### config.mk
export PLATFORM = asap7
export DESIGN_NAME = pwm_ramp_sequencer_flat
export DESIGN_NICKNAME = d
export VERILOG_FILES = /design/src/rtl/pwm_ramp_sequencer_if.sv /design/src/rtl/pwm_ramp_sequencer.sv /design/src/flat_wrapper.sv
export SDC_FILE = /design/constraint.sdc
export NUM_CORES = 1
export LEC_CHECK = 0
export ABC_AREA = 1
export ABC_CLOCK_PERIOD_IN_PS = 770
export BUFFER_PORTS_ARGS = -buffer_cell BUFx4_ASAP7_75t_R
export CAP_MARGIN = 10
export CORE_MARGIN = 0.5
export CORE_UTILIZATION = 45
export CORNER = BC
export CTS_CLUSTER_DIAMETER = 10
export DETAILED_ROUTE_END_ITERATION = 8
export HOLD_SLACK_MARGIN = 3.0
export SETUP_SLACK_MARGIN = 10.0
export SLEW_MARGIN = 20
export SYNTH_ARGS = -nofsm -noshare
export SYNTH_HDL_FRONTEND = slang
export SYNTH_SLANG_ARGS = --single-unit
### constraint.sdc
# times in ps, capacitances in fF
create_clock -name clk -period 770 [get_ports clk]
set_clock_uncertainty 20 [all_clocks]
set_input_delay 38.5 -clock clk [delete_from_list [all_inputs] [get_ports clk]]
set_output_delay 38.5 -clock clk [all_outputs]
set_load 1 [all_outputs]
### src/rtl/pwm_ramp_sequencer_if.sv
// Command/status bundle between the ramp sequencer and its controller.
// The master drives the setpoint and strobes; the slave returns the command and status.
interface pwm_ramp_sequencer_if #(
  parameter int W  = 16,
  parameter int DW = 16
);
  logic                enable;
  logic                estop;
  logic                tick;
  logic signed [W-1:0] target;
  logic [W-2:0]        step;
  logic [DW-1:0]       dwell;
  logic signed [W-1:0] pwm_cmd;
  logic                at_target;
  logic                reversing;
  logic                busy;

  modport master (
    output enable, estop, tick, target, step, dwell,
    input  pwm_cmd, at_target, reversing, busy
  );

  modport slave (
    input  enable, estop, tick, target, step, dwell,
    output pwm_cmd, at_target, reversing, busy
  );
endinterface

### src/rtl/pwm_ramp_sequencer.sv
// Slew-rate limiter for the signed PWM command: ramps toward the target by at most
// step per tick and passes through zero, with a dwell, before any direction reversal.
module pwm_ramp_sequencer #(
  parameter int W  = 16,
  parameter int DW = 16
) (
  input  logic                  clk,
  input  logic                  rst_n,
  pwm_ramp_sequencer_if.slave   bus
);

  typedef enum logic [1:0] {
    ST_IDLE  = 2'd0,
    ST_RUN   = 2'd1,
    ST_DWELL = 2'd2
  } state_t;

  localparam logic signed [W-1:0] MOST_NEG  = {1'b1, {(W-1){1'b0}}};
  localparam logic signed [W-1:0] CLAMP_NEG = {1'b1, {(W-2){1'b0}}, 1'b1};
  localparam logic signed [W-1:0] ZERO_CMD  = {W{1'b0}};

  // One slew step from cur toward eff; the difference is formed one bit wider.
  function automatic logic signed [W-1:0] ramp_f(
    input logic signed [W-1:0] cur,
    input logic signed [W-1:0] eff,
    input logic [W-2:0]        stp
  );
    logic signed [W:0] diff;
    logic [W:0]        mag;
    logic signed [W-1:0] res;
    diff = {eff[W-1], eff} - {cur[W-1], cur};
    mag  = diff[W] ? (~diff + {{W{1'b0}}, 1'b1}) : diff;
    if (mag <= {2'b00, stp}) begin
      res = eff;
    end else if (diff[W]) begin
      res = cur - {1'b0, stp};
    end else begin
      res = cur + {1'b0, stp};
    end
    return res;
  endfunction

  state_t              state_r, state_n;
  logic signed [W-1:0] pwm_cmd_r, pwm_n;
  logic [DW-1:0]       dwell_cnt_r, cnt_n;
  logic [1:0]          last_dir_r, dir_n;   // [0] valid, [1] negative
  logic                at_target_r, reversing_r, busy_r;
  logic signed [W-1:0] tgt_c_s, eff_s, ramp_s;
  logic                opposite_s;

  // Clamp the target, detect a direction request and pick the effective target.
  always_comb begin
    tgt_c_s    = (bus.target == MOST_NEG) ? CLAMP_NEG : bus.target;
    opposite_s = (tgt_c_s != ZERO_CMD) && last_dir_r[0] && (tgt_c_s[W-1] != last_dir_r[1]);
    if (!bus.enable) begin
      eff_s = ZERO_CMD;
    end else if (opposite_s && (pwm_cmd_r != ZERO_CMD)) begin
      eff_s = ZERO_CMD;
    end else begin
      eff_s = tgt_c_s;
    end
    ramp_s = ramp_f(pwm_cmd_r, eff_s, bus.step);
  end

  // Next-state, command and direction-memory logic.
  always_comb begin
    state_n = state_r;
    pwm_n   = pwm_cmd_r;
    cnt_n   = dwell_cnt_r;
    dir_n   = last_dir_r;
    if (bus.estop) begin
      state_n = ST_IDLE;
      pwm_n   = ZERO_CMD;
      cnt_n   = {DW{1'b0}};
      dir_n   = 2'b00;
    end else begin
      case (state_r)
        ST_IDLE: begin
          pwm_n = ZERO_CMD;
          dir_n = 2'b00;
          if (bus.enable) begin
            state_n = ST_RUN;
          end else begin
            state_n = ST_IDLE;
          end
        end
        ST_RUN: begin
          if (!bus.tick) begin
            state_n = ST_RUN;
          end else if (!bus.enable && (pwm_cmd_r == ZERO_CMD)) begin
            state_n = ST_IDLE;
            dir_n   = 2'b00;
          end else if ((pwm_cmd_r == ZERO_CMD) && opposite_s) begin
            // last_dir is kept through the dwell so the reversal stays pending
            state_n = ST_DWELL;
            cnt_n   = bus.dwell;
          end else begin
            pwm_n = ramp_s;
            if (ramp_s != ZERO_CMD) begin
              dir_n = {ramp_s[W-1], 1'b1};
            end else begin
              dir_n = last_dir_r;
            end
          end
        end
        ST_DWELL: begin
          pwm_n = ZERO_CMD;
          if (!bus.tick) begin
            state_n = ST_DWELL;
          end else if (!bus.enable) begin
            state_n = ST_IDLE;
            dir_n   = 2'b00;
          end else if (dwell_cnt_r == {DW{1'b0}}) begin
            state_n = ST_RUN;
            dir_n   = 2'b00;
          end else begin
            cnt_n = dwell_cnt_r - {{(DW-1){1'b0}}, 1'b1};
          end
        end
        default: begin
          state_n = ST_IDLE;
          pwm_n   = ZERO_CMD;
          cnt_n   = {DW{1'b0}};
          dir_n   = 2'b00;
        end
      endcase
    end
  end

  // State, command and status registers.
  always_ff @(posedge clk or negedge rst_n) begin
    if (!rst_n) begin
      state_r     <= ST_IDLE;
      pwm_cmd_r   <= ZERO_CMD;
      dwell_cnt_r <= {DW{1'b0}};
      last_dir_r  <= 2'b00;
      at_target_r <= 1'b0;
      reversing_r <= 1'b0;
      busy_r      <= 1'b0;
    end else begin
      state_r     <= state_n;
      pwm_cmd_r   <= pwm_n;
      dwell_cnt_r <= cnt_n;
      last_dir_r  <= dir_n;
      at_target_r <= (state_n == ST_RUN) && (pwm_n == tgt_c_s);
      reversing_r <= (state_n == ST_DWELL);
      busy_r      <= (state_n != ST_IDLE);
    end
  end

  assign bus.pwm_cmd   = pwm_cmd_r;
  assign bus.at_target = at_target_r;
  assign bus.reversing = reversing_r;
  assign bus.busy      = busy_r;

endmodule

### src/flat_wrapper.sv
// flat-port wrapper written by rule: the top's interface ports become plain ports
module pwm_ramp_sequencer_flat 
#(
  parameter int W  = 16,
  parameter int DW = 16
)
  (clk, rst_n, bus_enable, bus_estop, bus_tick, bus_target, bus_step, bus_dwell, bus_pwm_cmd, bus_at_target, bus_reversing, bus_busy);
  pwm_ramp_sequencer_if #(.W(W), .DW(DW)) bus_i ();
  input  logic clk;
  input  logic rst_n;
  input wire logic [$bits(bus_i.enable)-1:0] bus_enable;
  input wire logic [$bits(bus_i.estop)-1:0] bus_estop;
  input wire logic [$bits(bus_i.tick)-1:0] bus_tick;
  input wire logic [$bits(bus_i.target)-1:0] bus_target;
  input wire logic [$bits(bus_i.step)-1:0] bus_step;
  input wire logic [$bits(bus_i.dwell)-1:0] bus_dwell;
  output wire logic [$bits(bus_i.pwm_cmd)-1:0] bus_pwm_cmd;
  output wire logic [$bits(bus_i.at_target)-1:0] bus_at_target;
  output wire logic [$bits(bus_i.reversing)-1:0] bus_reversing;
  output wire logic [$bits(bus_i.busy)-1:0] bus_busy;
  assign bus_i.enable = bus_enable;
  assign bus_i.estop = bus_estop;
  assign bus_i.tick = bus_tick;
  assign bus_i.target = bus_target;
  assign bus_i.step = bus_step;
  assign bus_i.dwell = bus_dwell;
  assign bus_pwm_cmd = bus_i.pwm_cmd;
  assign bus_at_target = bus_i.at_target;
  assign bus_reversing = bus_i.reversing;
  assign bus_busy = bus_i.busy;
  pwm_ramp_sequencer #(.W(W), .DW(DW)) u_core (.clk(clk), .rst_n(rst_n), .bus(bus_i));
endmodule
==> After elaboration in Yosys (flattened, before gate mapping) <==
Index checks and enable logic that the tools add are counted.
{ "classes": {"n_addsub": 5, "n_lt_le_gt_ge": 1, "eq_ne": 17, "muxes": 37, "bitwise_logic": 1, "n_reduce_logical": 16} }
{ "ops": {"columns": ["cell", "n"], "rows": [
  ["two-way mux 16 bit", 17],
  ["case mux 16 bit (3 select lines)", 1],
  ["nonzero test 16 bit", 3],
  ["zero test 16 bit", 2],
  ["two-way mux 2 bit", 15],
  ["adder 17 x 1 -> 17 bit (second input constant)", 1],
  ["less-or-equal comparator 17 x 15 -> 1 bit", 1],
  ["two-way mux 17 bit", 1],
  ["inverter 17 bit", 1],
  ["subtractor 16 x 16 -> 17 bit", 1],
  ["adder 16 x 15 -> 16 bit", 1],
  ["== test 16 bit", 1],
  ["== test 16 bit (second input constant)", 1],
  ["subtractor 16 x 1 -> 16 bit (second input constant)", 1],
  ["subtractor 16 x 15 -> 16 bit", 1],
  ["inequality test 3 bit (second input constant)", 5],
  ["inequality test 4 x 3 -> 1 bit (second input constant)", 2],
  ["AND reduction 7 bit", 1],
  ["logical AND 1 bit", 6],
  ["case mux 2 bit (3 select lines)", 1],
  ["AND reduction 5 bit", 1],
  ["== test 2 x 1 -> 1 bit (second input constant)", 2],
  ["== test 2 bit (second input constant)", 2],
  ["inequality test 4 x 2 -> 1 bit (second input constant)", 1],
  ["8 further kinds", 8]
]} }
{ "totals": {"register_bits": 39, "in_bits": 52, "out_inout_bits": 19, "wordCells": 84} }

==> Depth between registers and ports, before layout <==
Gate-level depths: netlist of run 1.
{ "depth": {"word_depth": 21, "depth_mapped": 45, "mapped_depth_nobuf": 42} }

==> Least setup slack after synthesis of run 1 <==
Ideal clock, no wire load.
{ "synth_path": {"path_type": "flip-flop to flip-flop", "start": "register u_core.pwm_cmd_r[1] (netlist: u_core.bus.pwm_cmd[1])", "end": "register u_core.last_dir_r[1]", "setup_ps": 15.0, "arrival_time_ps": 699.4, "setup_slack_ps": 35.7, "stages_incl_launch_ff": 44, "synth_period_minus_slack_ps": 734.3, "cell_sequence": "DFFASRHQNx1 > NAND2x1 > NOR2x1 > AND2x2 > NAND2x2 > AOI21x1 > BUFx12f > NAND2x2 > XOR2x2 > NOR2x2 > INVx2 > NOR2x1 > OAI21x1 > OAI21x1 > AO221x1 > OA21x2 > FAx1 > BUFx2 > (+8 left out) > OA211x2 > NOR2x1 > NAND2x1 > AOI21x1 > AO21x1 > AO21x1 > NAND2x1 > XNOR2x2 > INVx1 > NAND2x1 > NAND2x1 > NAND2x1 > NOR2x1 > NAND2x1 > OAI21x1 > AOI21x1 > NAND2x1 > NAND2x1"} }
{ "synth_between": {"elab_chain_len": 16} }
{ "synth_lines": {"columns": ["element", "line_no", "text"], "rows": [
  ["start, declared", "pwm_ramp_sequencer.sv:44", "logic signed [W-1:0] pwm_cmd_r, pwm_n;"],
  ["start signal, assigned", "pwm_ramp_sequencer.sv:142", "pwm_cmd_r <= pwm_n;"],
  ["nonzero test 16 bit", "pwm_ramp_sequencer.sv:57", "end else if (opposite_s && (pwm_cmd_r != ZERO_CMD)) begin"],
  ["logical AND 1 bit", "pwm_ramp_sequencer.sv:57", null],
  ["two-way mux 16 bit", "pwm_ramp_sequencer.sv:57", null],
  ["two-way mux 16 bit", "pwm_ramp_sequencer.sv:55", "if (!bus.enable) begin"],
  ["subtractor 16 x 16 -> 17 bit", "pwm_ramp_sequencer.sv:31", "diff = {eff[W-1], eff} - {cur[W-1], cur};"],
  ["inverter 17 bit", "pwm_ramp_sequencer.sv:32", "mag = diff[W] ? (~diff + {{W{1'b0}}, 1'b1}) : diff;"],
  ["adder 17 x 1 -> 17 bit", "pwm_ramp_sequencer.sv:32", null],
  ["two-way mux 17 bit", "pwm_ramp_sequencer.sv:32", null],
  ["less-or-equal comparator 17 x 15 -> 1 bit", "pwm_ramp_sequencer.sv:33", "if (mag <= {2'b00, stp}) begin"],
  ["two-way mux 16 bit", "pwm_ramp_sequencer.sv:33", null],
  ["two-way mux 2 bit", "pwm_ramp_sequencer.sv:99", "if (ramp_s != ZERO_CMD) begin"],
  ["two-way mux 2 bit", "pwm_ramp_sequencer.sv:93", "end else if ((pwm_cmd_r == ZERO_CMD) && opposite_s) begin"],
  ["two-way mux 2 bit", "pwm_ramp_sequencer.sv:90", "end else if (!bus.enable && (pwm_cmd_r == ZERO_CMD)) begin"],
  ["two-way mux 2 bit", "pwm_ramp_sequencer.sv:88", "if (!bus.tick) begin"],
  ["case mux 2 bit (2 select lines)", "pwm_ramp_sequencer.sv:77", "case (state_r)"],
  ["two-way mux 2 bit", "pwm_ramp_sequencer.sv:71", "if (bus.estop) begin"],
  ["end signal, assigned", "pwm_ramp_sequencer.sv:144", "last_dir_r <= dir_n;"],
  ["end, declared", "pwm_ramp_sequencer.sv:46", "logic [1:0] last_dir_r, dir_n;"]
]} }
Several ways; a longest one is shown, not always the timed one. The select of a mux whose other input is x is not followed.
A chain may end at the register's enable or synchronous reset.

==> Worst setup path in the final report of run 1 <==
{ "layout_path": {"start": "register u_core.pwm_cmd_r[9] (netlist: u_core.bus.pwm_cmd[9])", "end": "register u_core.last_dir_r[1]"} }
The elaborated chain is that of the path after synthesis.

==> impl_results.md, run 1 <==
* Post-Place Setup Slack at 13.24 ps
* Worst-Margin Slew at 129.1 ps
* Inst Count DP at about 1300
* Tot GR Track Use at 0.1067
* Yosys cell types at 42
* Core area at about 250 µm²
* Crit path launch type: flop
* Worst-skew pair later-pin latency at about 43 ps
* Port Buffers at 70
* RSZ-0062 raised after global routing: false
* Via count at 8626
* Peak supply drop at roughly 4.3 mV
* Initial DRC count at 135
* Worst EP required at 779 ps
* I/O pins at between 70 and 80
* Logic pwr share at 0.875
* PnR Total Power at 0.9302 mW
* Clock sinks at 38
* Final #Nets at 1231
* Worst-path clk slew at about 18 ps
* Area delta synth->final at 13.29%
* First-pass GRT wire length at 3.888 mm
* Vias in the first global route at 7709
* Vias per Instance at 6.671
* Async set or reset register ratio after synthesis at 1.000
* Final WS setup at about 26 ps
* Hold Vio Cnt, Final at 0
* Wirelength per Cell at approximately 1.9 µm
* Setup TNS at 0 ps
* Critical path's largest stage delay at about 46 ps
* Htree depth at 2
* Share of cells above drive strength 1 at 0.2727
* Non-Filler Instances at about 1300
* TritonRoute pass-1 iters at 4
* Remaining DRCs at 0
* Crit path DAT at 753 ps
* WL M4 at 168 µm
* Post-Syn Area at 114.1 µm²
* CP Max Fanout at 24
* Warnings, synthesis at 1
* Sw Pwr at around 0.52 mW
* Rows at 58
* Grt ovf at 0
* Initial core utilization at 0.4589
* Syn Inst Count at 1046
* Total Wirelength at 2.490 mm
* Slowest-stage cell, CP: DFFASRHQNx1
* Sequential share of the synthesized area at 0.1263
* Int Pwr at between 0.4 and 0.5 mW
* Post-route clock period utilization at 0.9666
* Syn Area/Cell at 0.1091 µm²
* Largest net degree at the start of global routing at 26
* Max-cap violations at 0
* CTS buffer count at 5
* Die width at 16.92 µm
* Post-layout util at 0.5199
* Die H at 16.92 µm
* Flop pwr share at 0.063
* Routability Congestion at 0.5781
* Routed wire length on M3 at 1.195 mm
* Leakage at 82.77 nW
* Worst hold path type: in -> reg
* Detail Route Antenna Nets at 0
* Final setup fails at 0
* Fmax at 1.344 GHz
* Pwr dens at 7197 nW/µm²
* Clock tree buffer depth at 2
* WL M2 at 1.082 mm
* Clk Tree Root Cell: BUFx4
* Max Slew Vio Count at 0
* Layout filler cell count at about 1500
* Worst Setup End Kind: flop
* Most used cell, CP: NOR2x1
* ANT cells at 0
* Crit path kind: reg -> reg
* Die area at 286.4 µm²
* Top_reg_cell synth: DFFASRHQNx1
* Clock power share at 0.062
* Switching Fraction at 0.5598
* Min cycle time layout at around 740 ps
* Post-DP HPWL at around 2.1 mm
* Status: finished clean
* Slew headroom at 0.5966
* Post-synthesis register bit count at 38
* CTS tree: done
-- routing by layer --
layer,vias to the layer above,share of wire,track usage
M1,3520,-,-
M2,4701,0.43,0.2814
M3,343,0.48,0.2080
M4,60,0.067,0.01596
M5,2,0.017,0.01337
M6,0,0,0
M7,-,0,0
-- power groups by stage --
stage                     registers (mW)  logic (mW)  clock network [mW]
after global routing              0.0589       0.852              0.0602
after CTS                         0.0586       0.779              0.0581
after floorplan                   0.0597       0.706                   0
final                             0.0586       0.814              0.0574
after detailed placement          0.0599       0.777                   0
after global placement            0.0599       0.776                   0
-- placed cells by master, fill, tap and decap left out, types with 5 or more instances in the layout --
master,n
NAND2x1,188
INVx1,153
NOR2x1,145
AOI21x1,83
XOR2x2,79
BUFx4,76
OAI21x1,62
AO21x1,54
BUFx3,39
DFFASRHQNx1,38
TIEHIx1,38
NAND2x2,29
AND2x2,27
NAND3x1,26
AND3x1,15
OA21x2,14
XNOR2x2,13
AO32x1,11
AO22x1,9
NOR2x2,8
BUFx2,8
OR2x2,7
NOR3x1,6
AOI22x1,5
-- critical path: cells and delay by family, from the launching register on --
| family | cells | cell delay [ps] |
|---|---|---|
| XOR/XNOR | 1 | 32 |
| buffers and inverters | 7 | 132 |
| flip-flops | 1 | 46 |
| AND/OR/NAND/NOR | 21 | 284 |
| AO/OA/AOI/OAI | 10 | 136 |
| adder cells (fa/ha/maj) | 1 | 40 |
-- synthesized netlist by cell type (all sizes together) (14+ instances only) --
library cell	n	share of area
AND3	15	0.012
AO21	55	0.042
XOR2	80	0.11
BUF	38	0.033
OA21	14	0.013
NAND2	217	0.18
AOI21	83	0.085
AND2	27	0.021
INV	156	0.060
OAI21	62	0.063
XNOR2	16	0.023
NOR2	153	0.12
NAND3	28	0.042
DFFASRHQN	38	0.13
-- cells by family (layout without fill, tap and decap cells) --
logic type      after synthesis  in the layout  synth area share
compound gates              250            250            0.2455
xor+xnor                     96             96            0.1355
fa+ha+maj                     6              6          0.008818
buf+inv                     194            288           0.09316
flops                        38             38            0.1263
other cells                   1             38         0.0003834
simple gates                461            461            0.3904
-- timing repair --
item | 4_1_cts | 5_1_grt
hold buffers | 4 | 3
gates resized for setup | 0 | 25
setup buffers | 0 | 22
endpoints found under the hold margin | 38 | 3
endpoints found under the setup margin | 0 | 3
-- flip-flops by register name, indices dropped and copies added (netlist names) --
register / cells
u_core.state_r: 2
u_core.bus.at_target: 1
u_core.bus.busy: 1
u_core.last_dir_r: 2
u_core.bus.pwm_cmd: 16
u_core.dwell_cnt_r: 16
-- worst paths after layout --
check / startpoint / end / slack [ps] / cells past startpoint
max: u_core.bus.pwm_cmd[9]$_DFF_PN0_ / u_core.last_dir_r[1]$_DFFE_PN0P_ / 26 / 40
min reg2reg: u_core.dwell_cnt_r[12]$_DFFE_PN0P_ / u_core.dwell_cnt_r[12]$_DFFE_PN0P_ / 31 / 2
min in group asynchronous: rst_n / u_core.bus.pwm_cmd[14]$_DFF_PN0_ / 13 / 4
max in group asynchronous: rst_n / u_core.bus.pwm_cmd[7]$_DFF_PN0_ / 659 / 5
max reg2reg: u_core.bus.pwm_cmd[9]$_DFF_PN0_ / u_core.last_dir_r[1]$_DFFE_PN0P_ / 26 / 40
min: bus_dwell[1] / u_core.dwell_cnt_r[1]$_DFFE_PN0P_ / 4 / 3
-- stage by stage --
| stage | hold WS [ps] | instance area (µm²) |
|---|---|---|
| 2_1_floorplan | 1.597 | 115.7 |
| 3_3_place_gp | 29.58 | 124.7 |
| 3_5_place_dp | 30.24 | 124.7 |
| 4_1_cts | 3.026 | 126.0 |
| 5_1_grt | 3.010 | 129.3 |
| 6_report | 4.338 | 129.3 |
-- final cells by class --
| cell class | count | area (µm²) | area share |
|---|---|---|---|
| multi-input cells | 813 | 89.84 | 0.6951 |
| well taps | 116 | 3.383 | 0.02617 |
| clock buffers | 8 | 0.9914 | 0.007671 |
| tie cells | 38 | 1.662 | 0.01286 |
| flip-flops and latches | 38 | 14.41 | 0.1114 |
| inverters | 156 | 6.867 | 0.05313 |
| repair buffers | 124 | 12.10 | 0.09363 |
(Power assumes the default switching activity.)
==> run 2: changes to the inputs <==
Settings changed: CORE_ASPECT_RATIO set to 0.5.
==> run 2 against run 1 <==
Effect of this change:
- cell count decreased by 3.3%
- core utilization decreased by 0.89 points
- combinational power decreased by 2%
- global-route usage increased by 0.29 points
- critical path type unchanged
- largest power group unchanged
==> impl_results.md, run 2 (same netlist as run 1, synthesis figures left out) <==
* Hold Vio Cnt, Final at 0
* Final setup fails at 0
* Via count at between 8000 and 9000
* I/O pins at between 70 and 80
* Rows at 41
* Tot GR Track Use at 0.1095
* Crit path DAT at approximately 740 ps
* RSZ-0062 raised after global routing: false
* CP Max Fanout at 18
* Grt ovf at 0
* Initial DRC count at 162
* Top Family by Delay on Critical Path: simple AND/OR/NAND/NOR gates
* Final WS setup at between 30 and 40 ps
* Min cycle time layout at 733.7 ps
* Commonest non-fill, non-tap cell in the layout: NAND2x1
* Max-cap violations at 0
* Total Wirelength at 2.561 mm
* Post-DP HPWL at 2.167 mm
* First-pass GRT wire length at 4.071 mm
* Buffers plus inverters on the worst setup path at 4
* Finished Cell Area at 127.1 µm²
* Post-route clock period utilization at 0.9528
* Detail Route Antenna Nets at 0
* CTS buffer count at 5
* Status: finished clean
* ANT cells at 0
* Post-layout util at 0.5110
* Wirelength per Cell at 2.049 µm
* Remaining DRCs at 0
* Largest net degree at the start of global routing at 39
* Worst-skew pair later-pin latency at ~37 ps
* Worst EP required at 772 ps
* Core area at 248.7 µm²
* Worst Setup End Kind: flop
* Max Slew Vio Count at 0
* Clk Tree Root Cell: BUFx8
* Worst-Margin Slew at 129.9 ps
* Cell Area, Placed at around 120 µm²
* Vias per Instance at 7.153
* Leakage at between 80 and 90 nW
* Routability Congestion at between 0.5 and 0.6
* Slew headroom at 0.5941
* Die width at 23.52 µm
* Crit path launch type: flop
* Final #Nets at 1224
* Slowest-stage cell, CP: DFFASRHQNx1
* Clock tree buffer depth at 2
* Peak supply drop at 2.201 mV
* Post-Place Setup Slack at 10.34 ps
* Fmax at 1.363 GHz
* Share of cells above drive strength 1 at 0.2577
* Pwr dens at 7204 nW/µm²
* Worst hold path type: in -> async
* CTS tree: done
* Critical path's largest stage delay at 48 ps
* Crit path kind: reg -> reg
* Port Buffers at 70
* Most frequent cells in the layout: NAND2x1, INVx1, NOR2x1, AOI21x1, XOR2x2
* Clock sinks at 38
* Setup TNS at 0 ps
* Die area at 288.3 µm²
* Most used cell, CP: NAND2x1
* Worst-path clk slew at 11 ps
* TritonRoute pass-1 iters at 4
* Vias in the first global route at 8246
* Htree depth at 2
* Initial core utilization at 0.4588
* Area delta synth->final at 11.37%
* Die H at 12.26 µm
-- run 2: changes by cell type in the layout (fill, tap and decap cells not counted), moves of 2 or more --
cell / previous run / this run
BUFx2: 8 / 1
NOR2x2: 8 / 6
BUFx4: 76 / 70
NAND2x2: 29 / 21
BUFx4f: 3 / 1
BUFx8: 2 / 6
BUFx3: 39 / 43
NOR2x1: 145 / 147
NAND2x1: 188 / 196
-- run 2: path summary, 6_finish.rpt --
check                                                         from                                  to  slack (ps)  cells past startpoint
worst max-delay path               u_core.bus.pwm_cmd[5]$_DFF_PN0_    u_core.last_dir_r[0]$_DFFE_PN0P_          36                     37
worst min-delay path                                         rst_n   u_core.dwell_cnt_r[3]$_DFFE_PN0P_           6                      2
worst max register to register     u_core.bus.pwm_cmd[5]$_DFF_PN0_    u_core.last_dir_r[0]$_DFFE_PN0P_          36                     37
worst min register to register  u_core.dwell_cnt_r[12]$_DFFE_PN0P_  u_core.dwell_cnt_r[12]$_DFFE_PN0P_          30                      2
max in group asynchronous                                    rst_n    u_core.bus.pwm_cmd[14]$_DFF_PN0_         703                      2
min in group clk                                     bus_dwell[12]  u_core.dwell_cnt_r[12]$_DFFE_PN0P_          11                      3
-- run 2: power by group --
| part | switching [mW] | internal [mW] |
|---|---|---|
| Clock | 0.0249 | 0.0352 |
| Combinational | 0.486 | 0.310 |
| Sequential | 0.00525 | 0.0535 |
| Total | 0.516 | 0.399 |
-- run 2: through the flow --
stage | total power [mW] | std cells | hold WS [ps]
final | 0.9154 | 1250 | 6.006
after global routing | 0.9540 | 1250 | 6.763
after CTS | 0.9068 | 1230 | 5.841
after detailed placement | 0.8429 | 1222 | 29.72
after global placement | 0.8396 | 1222 | 29.34
after floorplan | 0.7662 | 1083 | 1.597
-- run 2: area by class of cell --
type                            count  area, µm²
Sequential cell                    38      14.41
Inverter                          156      6.867
Timing Repair Buffer              117      11.45
Tap cell                           82      2.391
Fill cell                        1420      121.6
Clock buffer                        6      1.050
Multi-Input combinational cell    813      89.24
Tie cell                           38      1.662
-- run 2: what timing repair did --
action	in CTS	in global routing
pin swaps	1	9
hold buffers	1	0
endpoints found under the hold margin	38	0
gates resized for setup	0	6
setup endpoints to repair	2	3
setup buffers	1	20
-- run 2: worst register-to-register path: cells and delay by family, from the launching register on --
kind / cells / stage delay [ps]
buf+inv: 4 / 98
simple gates: 21 / 340
fa+ha+maj: 1 / 38
flops: 1 / 48
compound gates: 11 / 176
-- run 2: metal layers --
| layer | part of all wire | wire, µm | GRT usage | vias to the layer above |
|---|---|---|---|---|
| M3 | 0.48 | 1234 | 0.2215 | 441 |
| M5 | 0.016 | 41 | 0.01510 | 0 |
| M2 | 0.44 | 1116 | 0.2829 | 4932 |
| M7 | 0 | 0 | 0 | - |
| M4 | 0.066 | 168 | 0.009664 | 65 |
| M1 | - | - | - | 3503 |
| M6 | 0 | 0 | 0 | 0 |
==> run 3: changes to the inputs <==
Settings changed: ABC_AREA 1 to 0, ABC_CLOCK_PERIOD_IN_PS 770 to 590, PLACE_DENSITY set to 0.67.
Clock period 770 ps to 590 ps, I/O delays scaled along.
==> run 3 against run 2 <==
Effect of this change:
- the flow now finishes with violations (setup timing)
- first-iteration DRC count increased by 39%
- final area increased by 9.8%
- clock power increased by 32%
- die area decreased by 6.5%
- critical path depth decreased by 3
- synthesized area decreased by 6.9%
- sequential share of layout area decreased by 1.0 points
- flip-flop and latch count unchanged
- largest cell class unchanged
- worst hold slack got worse by 1.7 ps
- largest power group unchanged
==> impl_results.md, run 3 <==
* Status: finished with violations
* Failing checks: setup timing
* Wirelength per Cell at 2.224 µm
* Clock power share at 0.063
* Final WS setup at -196.2 ps
* ANT cells at 0
* Reg-to-Reg Start: u_core.bus.pwm_cmd[11]$_DFF_PN0_
* TritonRoute pass-1 iters at 4
* Layout filler cell count at 1291
* Core area at 233.9 µm²
* Leakage at 99.81 nW
* Buffers plus inverters on the worst setup path at 2
* Worst hold path type: in -> reg
* Rows at 40
* Grt ovf at 0
* Cell Area, Placed at roughly 130 µm²
* I/O pins at 71
* CTS tree: done
* Port Buffers at 70
* Sequential share of the synthesized area at 0.1356
* Top Family by Delay on Critical Path: compound AO/OA/AOI/OAI gates
* Top_reg_cell synth: DFFASRHQNx1
* Commonest cells in the netlist: XNOR2x2, INVx1, AO21x1
* Peak supply drop at 3.343 mV
* Worst EP required at 594 ps
* Syn Inst Count at 887
* Hold Slack at 4.307 ps
* Remaining DRCs at 0
* Final #Nets at between 1000 and 1500
* Slowest-stage cell, CP: DFFASRHQNx1
* Die area at about 270 µm²
* Clock sinks at 38
* Sw Pwr at 0.5330 mW
* Yosys cell types at 50
* Vias in the first global route at 9057
* Critical R2R Capture: u_core.bus.at_target$_DFF_PN0_
* Switching Fraction at 0.4230
* Initial DRC count at 225
* PnR Total Power at roughly 1.3 mW
* Multi-input gate area at approximately 84 µm²
* Synth area leader: DFFASRHQNx1
* Share of cells above drive strength 1 at 0.5440
* Most frequent cells in the layout: BUFx3, XNOR2x2, AO21x1, INVx1, BUFx4
* Worst-skew pair later-pin latency at 37 ps
* Async set or reset register ratio after synthesis at 1.000
* Fmax at 1.272 GHz
* Post-route clock period utilization at 1.333
* R2r worst-path depth at 34
* Worst Setup End Kind: flop
* FF/Latch Area at 14.41 µm²
* Initial core utilization at 0.4541
* Crit path kind: reg -> reg
* First-pass GRT wire length at 4.490 mm
* Post-synthesis register bit count at 38
* Hold Vio Cnt, Final at 0
* Post-Syn Area at about 110 µm²
* Final setup fails at 19
* Flop pwr share at 0.061
* Area delta synth->final at 31.40%
* Max Slew Vio Count at 0
* Finished Cell Area at 139.5 µm²
* Worst-Margin Slew at 126.3 ps
* Cell with the most instances after synthesis: XNOR2x2
* Slew headroom at 0.6054
* CP startpoint: u_core.bus.pwm_cmd[11]$_DFF_PN0_
* Tot GR Track Use at 0.1298
* Max-cap violations at 0
* Critical path's largest stage delay at between 40 and 50 ps
* Logic pwr share at 0.876
* Htree depth at 2
* Area share of the largest cell type after synthesis at 0.1356
* CP Max Fanout at 8
* Largest net degree at the start of global routing at 39
* Setup TNS at -2487 ps
* Die H at 11.86 µm
* Commonest non-fill, non-tap cell in the layout: BUFx3
* R2R Setup Slk at -196 ps
* Warnings, synthesis at 1
* CTS buffer count at 5
* Total Wirelength at 2.905 mm
* Clk Tree Root Cell: BUFx8
* Worst path depth at 34
* Vias per Instance at 7.760
* Syn Area/Cell at about 0.12 µm²
* Crit path launch type: flop
* Routability Congestion at 0.6202
* Post-DP HPWL at between 2 and 2.5 mm
* Crit path capture: u_core.bus.at_target$_DFF_PN0_
* Worst-path clk slew at 14 ps
* Crit path DAT at around 790 ps
* RSZ-0062 raised after global routing: true
* Int Pwr at just over 0.7 mW
* Clock tree buffer depth at 2
* Min cycle time layout at 786.2 ps
* Detail Route Antenna Nets at 0
* Pwr dens at 9029 nW/µm²
* Die width at 22.73 µm
* Dominant cells by area after synthesis: DFFASRHQNx1, XNOR2x2, AO21x1
* Via count at a little over 10000
[run 3: cell type report]
cell class,instances,share of cell area
Tie cell,38,0.01191
Multi-Input combinational cell,712,0.5991
Tap cell,80,0.01672
Sequential cell,38,0.1032
Timing Repair Buffer,354,0.2363
Clock inverter,3,0.001776
Inverter,76,0.02466
Clock buffer,5,0.006269
[run 3: cells by family (layout without fill, tap and decap cells)]
kind of cell,after synthesis,count (layout),share of synthesized area
compound gates,274,274,0.3219
flops,38,38,0.1356
fa+ha+maj,25,25,0.03295
other cells,1,38,0.0004119
xor+xnor,87,87,0.1315
buf+inv,136,438,0.08155
simple gates,326,326,0.2960
[run 3: stage by stage]
stage / util / worst slack (ps) / cells
2_1_floorplan: - / -211.0 / 924
3_3_place_gp: 0.5759 / -187.3 / 1263
3_5_place_dp: 0.5759 / -193.8 / 1263
4_1_cts: 0.5915 / -192.7 / 1293
5_1_grt: 0.5967 / -208.7 / 1306
6_report: 0.5967 / -196.2 / 1306
[run 3: metal layers]
layer	routed length (µm)	GRT usage
M2	1098	0.3106
M3	1432	0.2711
M4	339	0.03070
M5	34	0.01412
M6	0	0
M7	0	0
[run 3: power groups by stage]
stage	clock network, mW	logic, mW	registers, mW
floorplan	0	0.785	0.0776
global placement	0	1.02	0.0783
detailed placement	0	1.02	0.0785
CTS	0.0804	1.08	0.0771
global route	0.0841	1.14	0.0774
finish	0.0795	1.10	0.0771
[run 3: worst min-delay path by stage]
| stage | from | endpoint | cells past startpoint |
|---|---|---|---|
| finish | bus_dwell[0] | u_core.dwell_cnt_r[0]$_DFFE_PN0P_ | 3 |
| floorplan | rst_n | u_core.bus.at_target$_DFF_PN0_ | 0 |
| global placement | rst_n | u_core.dwell_cnt_r[15]$_DFFE_PN0P_ | 1 |
| CTS | bus_dwell[5] | u_core.dwell_cnt_r[5]$_DFFE_PN0P_ | 3 |
| global route | bus_dwell[0] | u_core.dwell_cnt_r[0]$_DFFE_PN0P_ | 3 |
| detailed placement | rst_n | u_core.bus.pwm_cmd[1]$_DFF_PN0_ | 1 |
[run 3: timing repair]
| item | CTS | global route |
|---|---|---|
| pin swaps | 30 | 30 |
| cloned | 0 | 1 |
| endpoints found under the hold margin | 44 | 2 |
| gates resized for setup | 23 | 2 |
| setup buffers | 20 | 12 |
| hold buffers | 9 | 2 |
| endpoints found under the setup margin | 19 | 19 |
[run 3: worst register-to-register path, delay by kind of cell, from the launching register on]
| kind | cells | stage delay [ps] |
|---|---|---|
| xor+xnor | 3 | 68 |
| compound gates | 15 | 286 |
| buf+inv | 2 | 37 |
| flops | 1 | 46 |
| fa+ha+maj | 6 | 124 |
| simple gates | 8 | 192 |
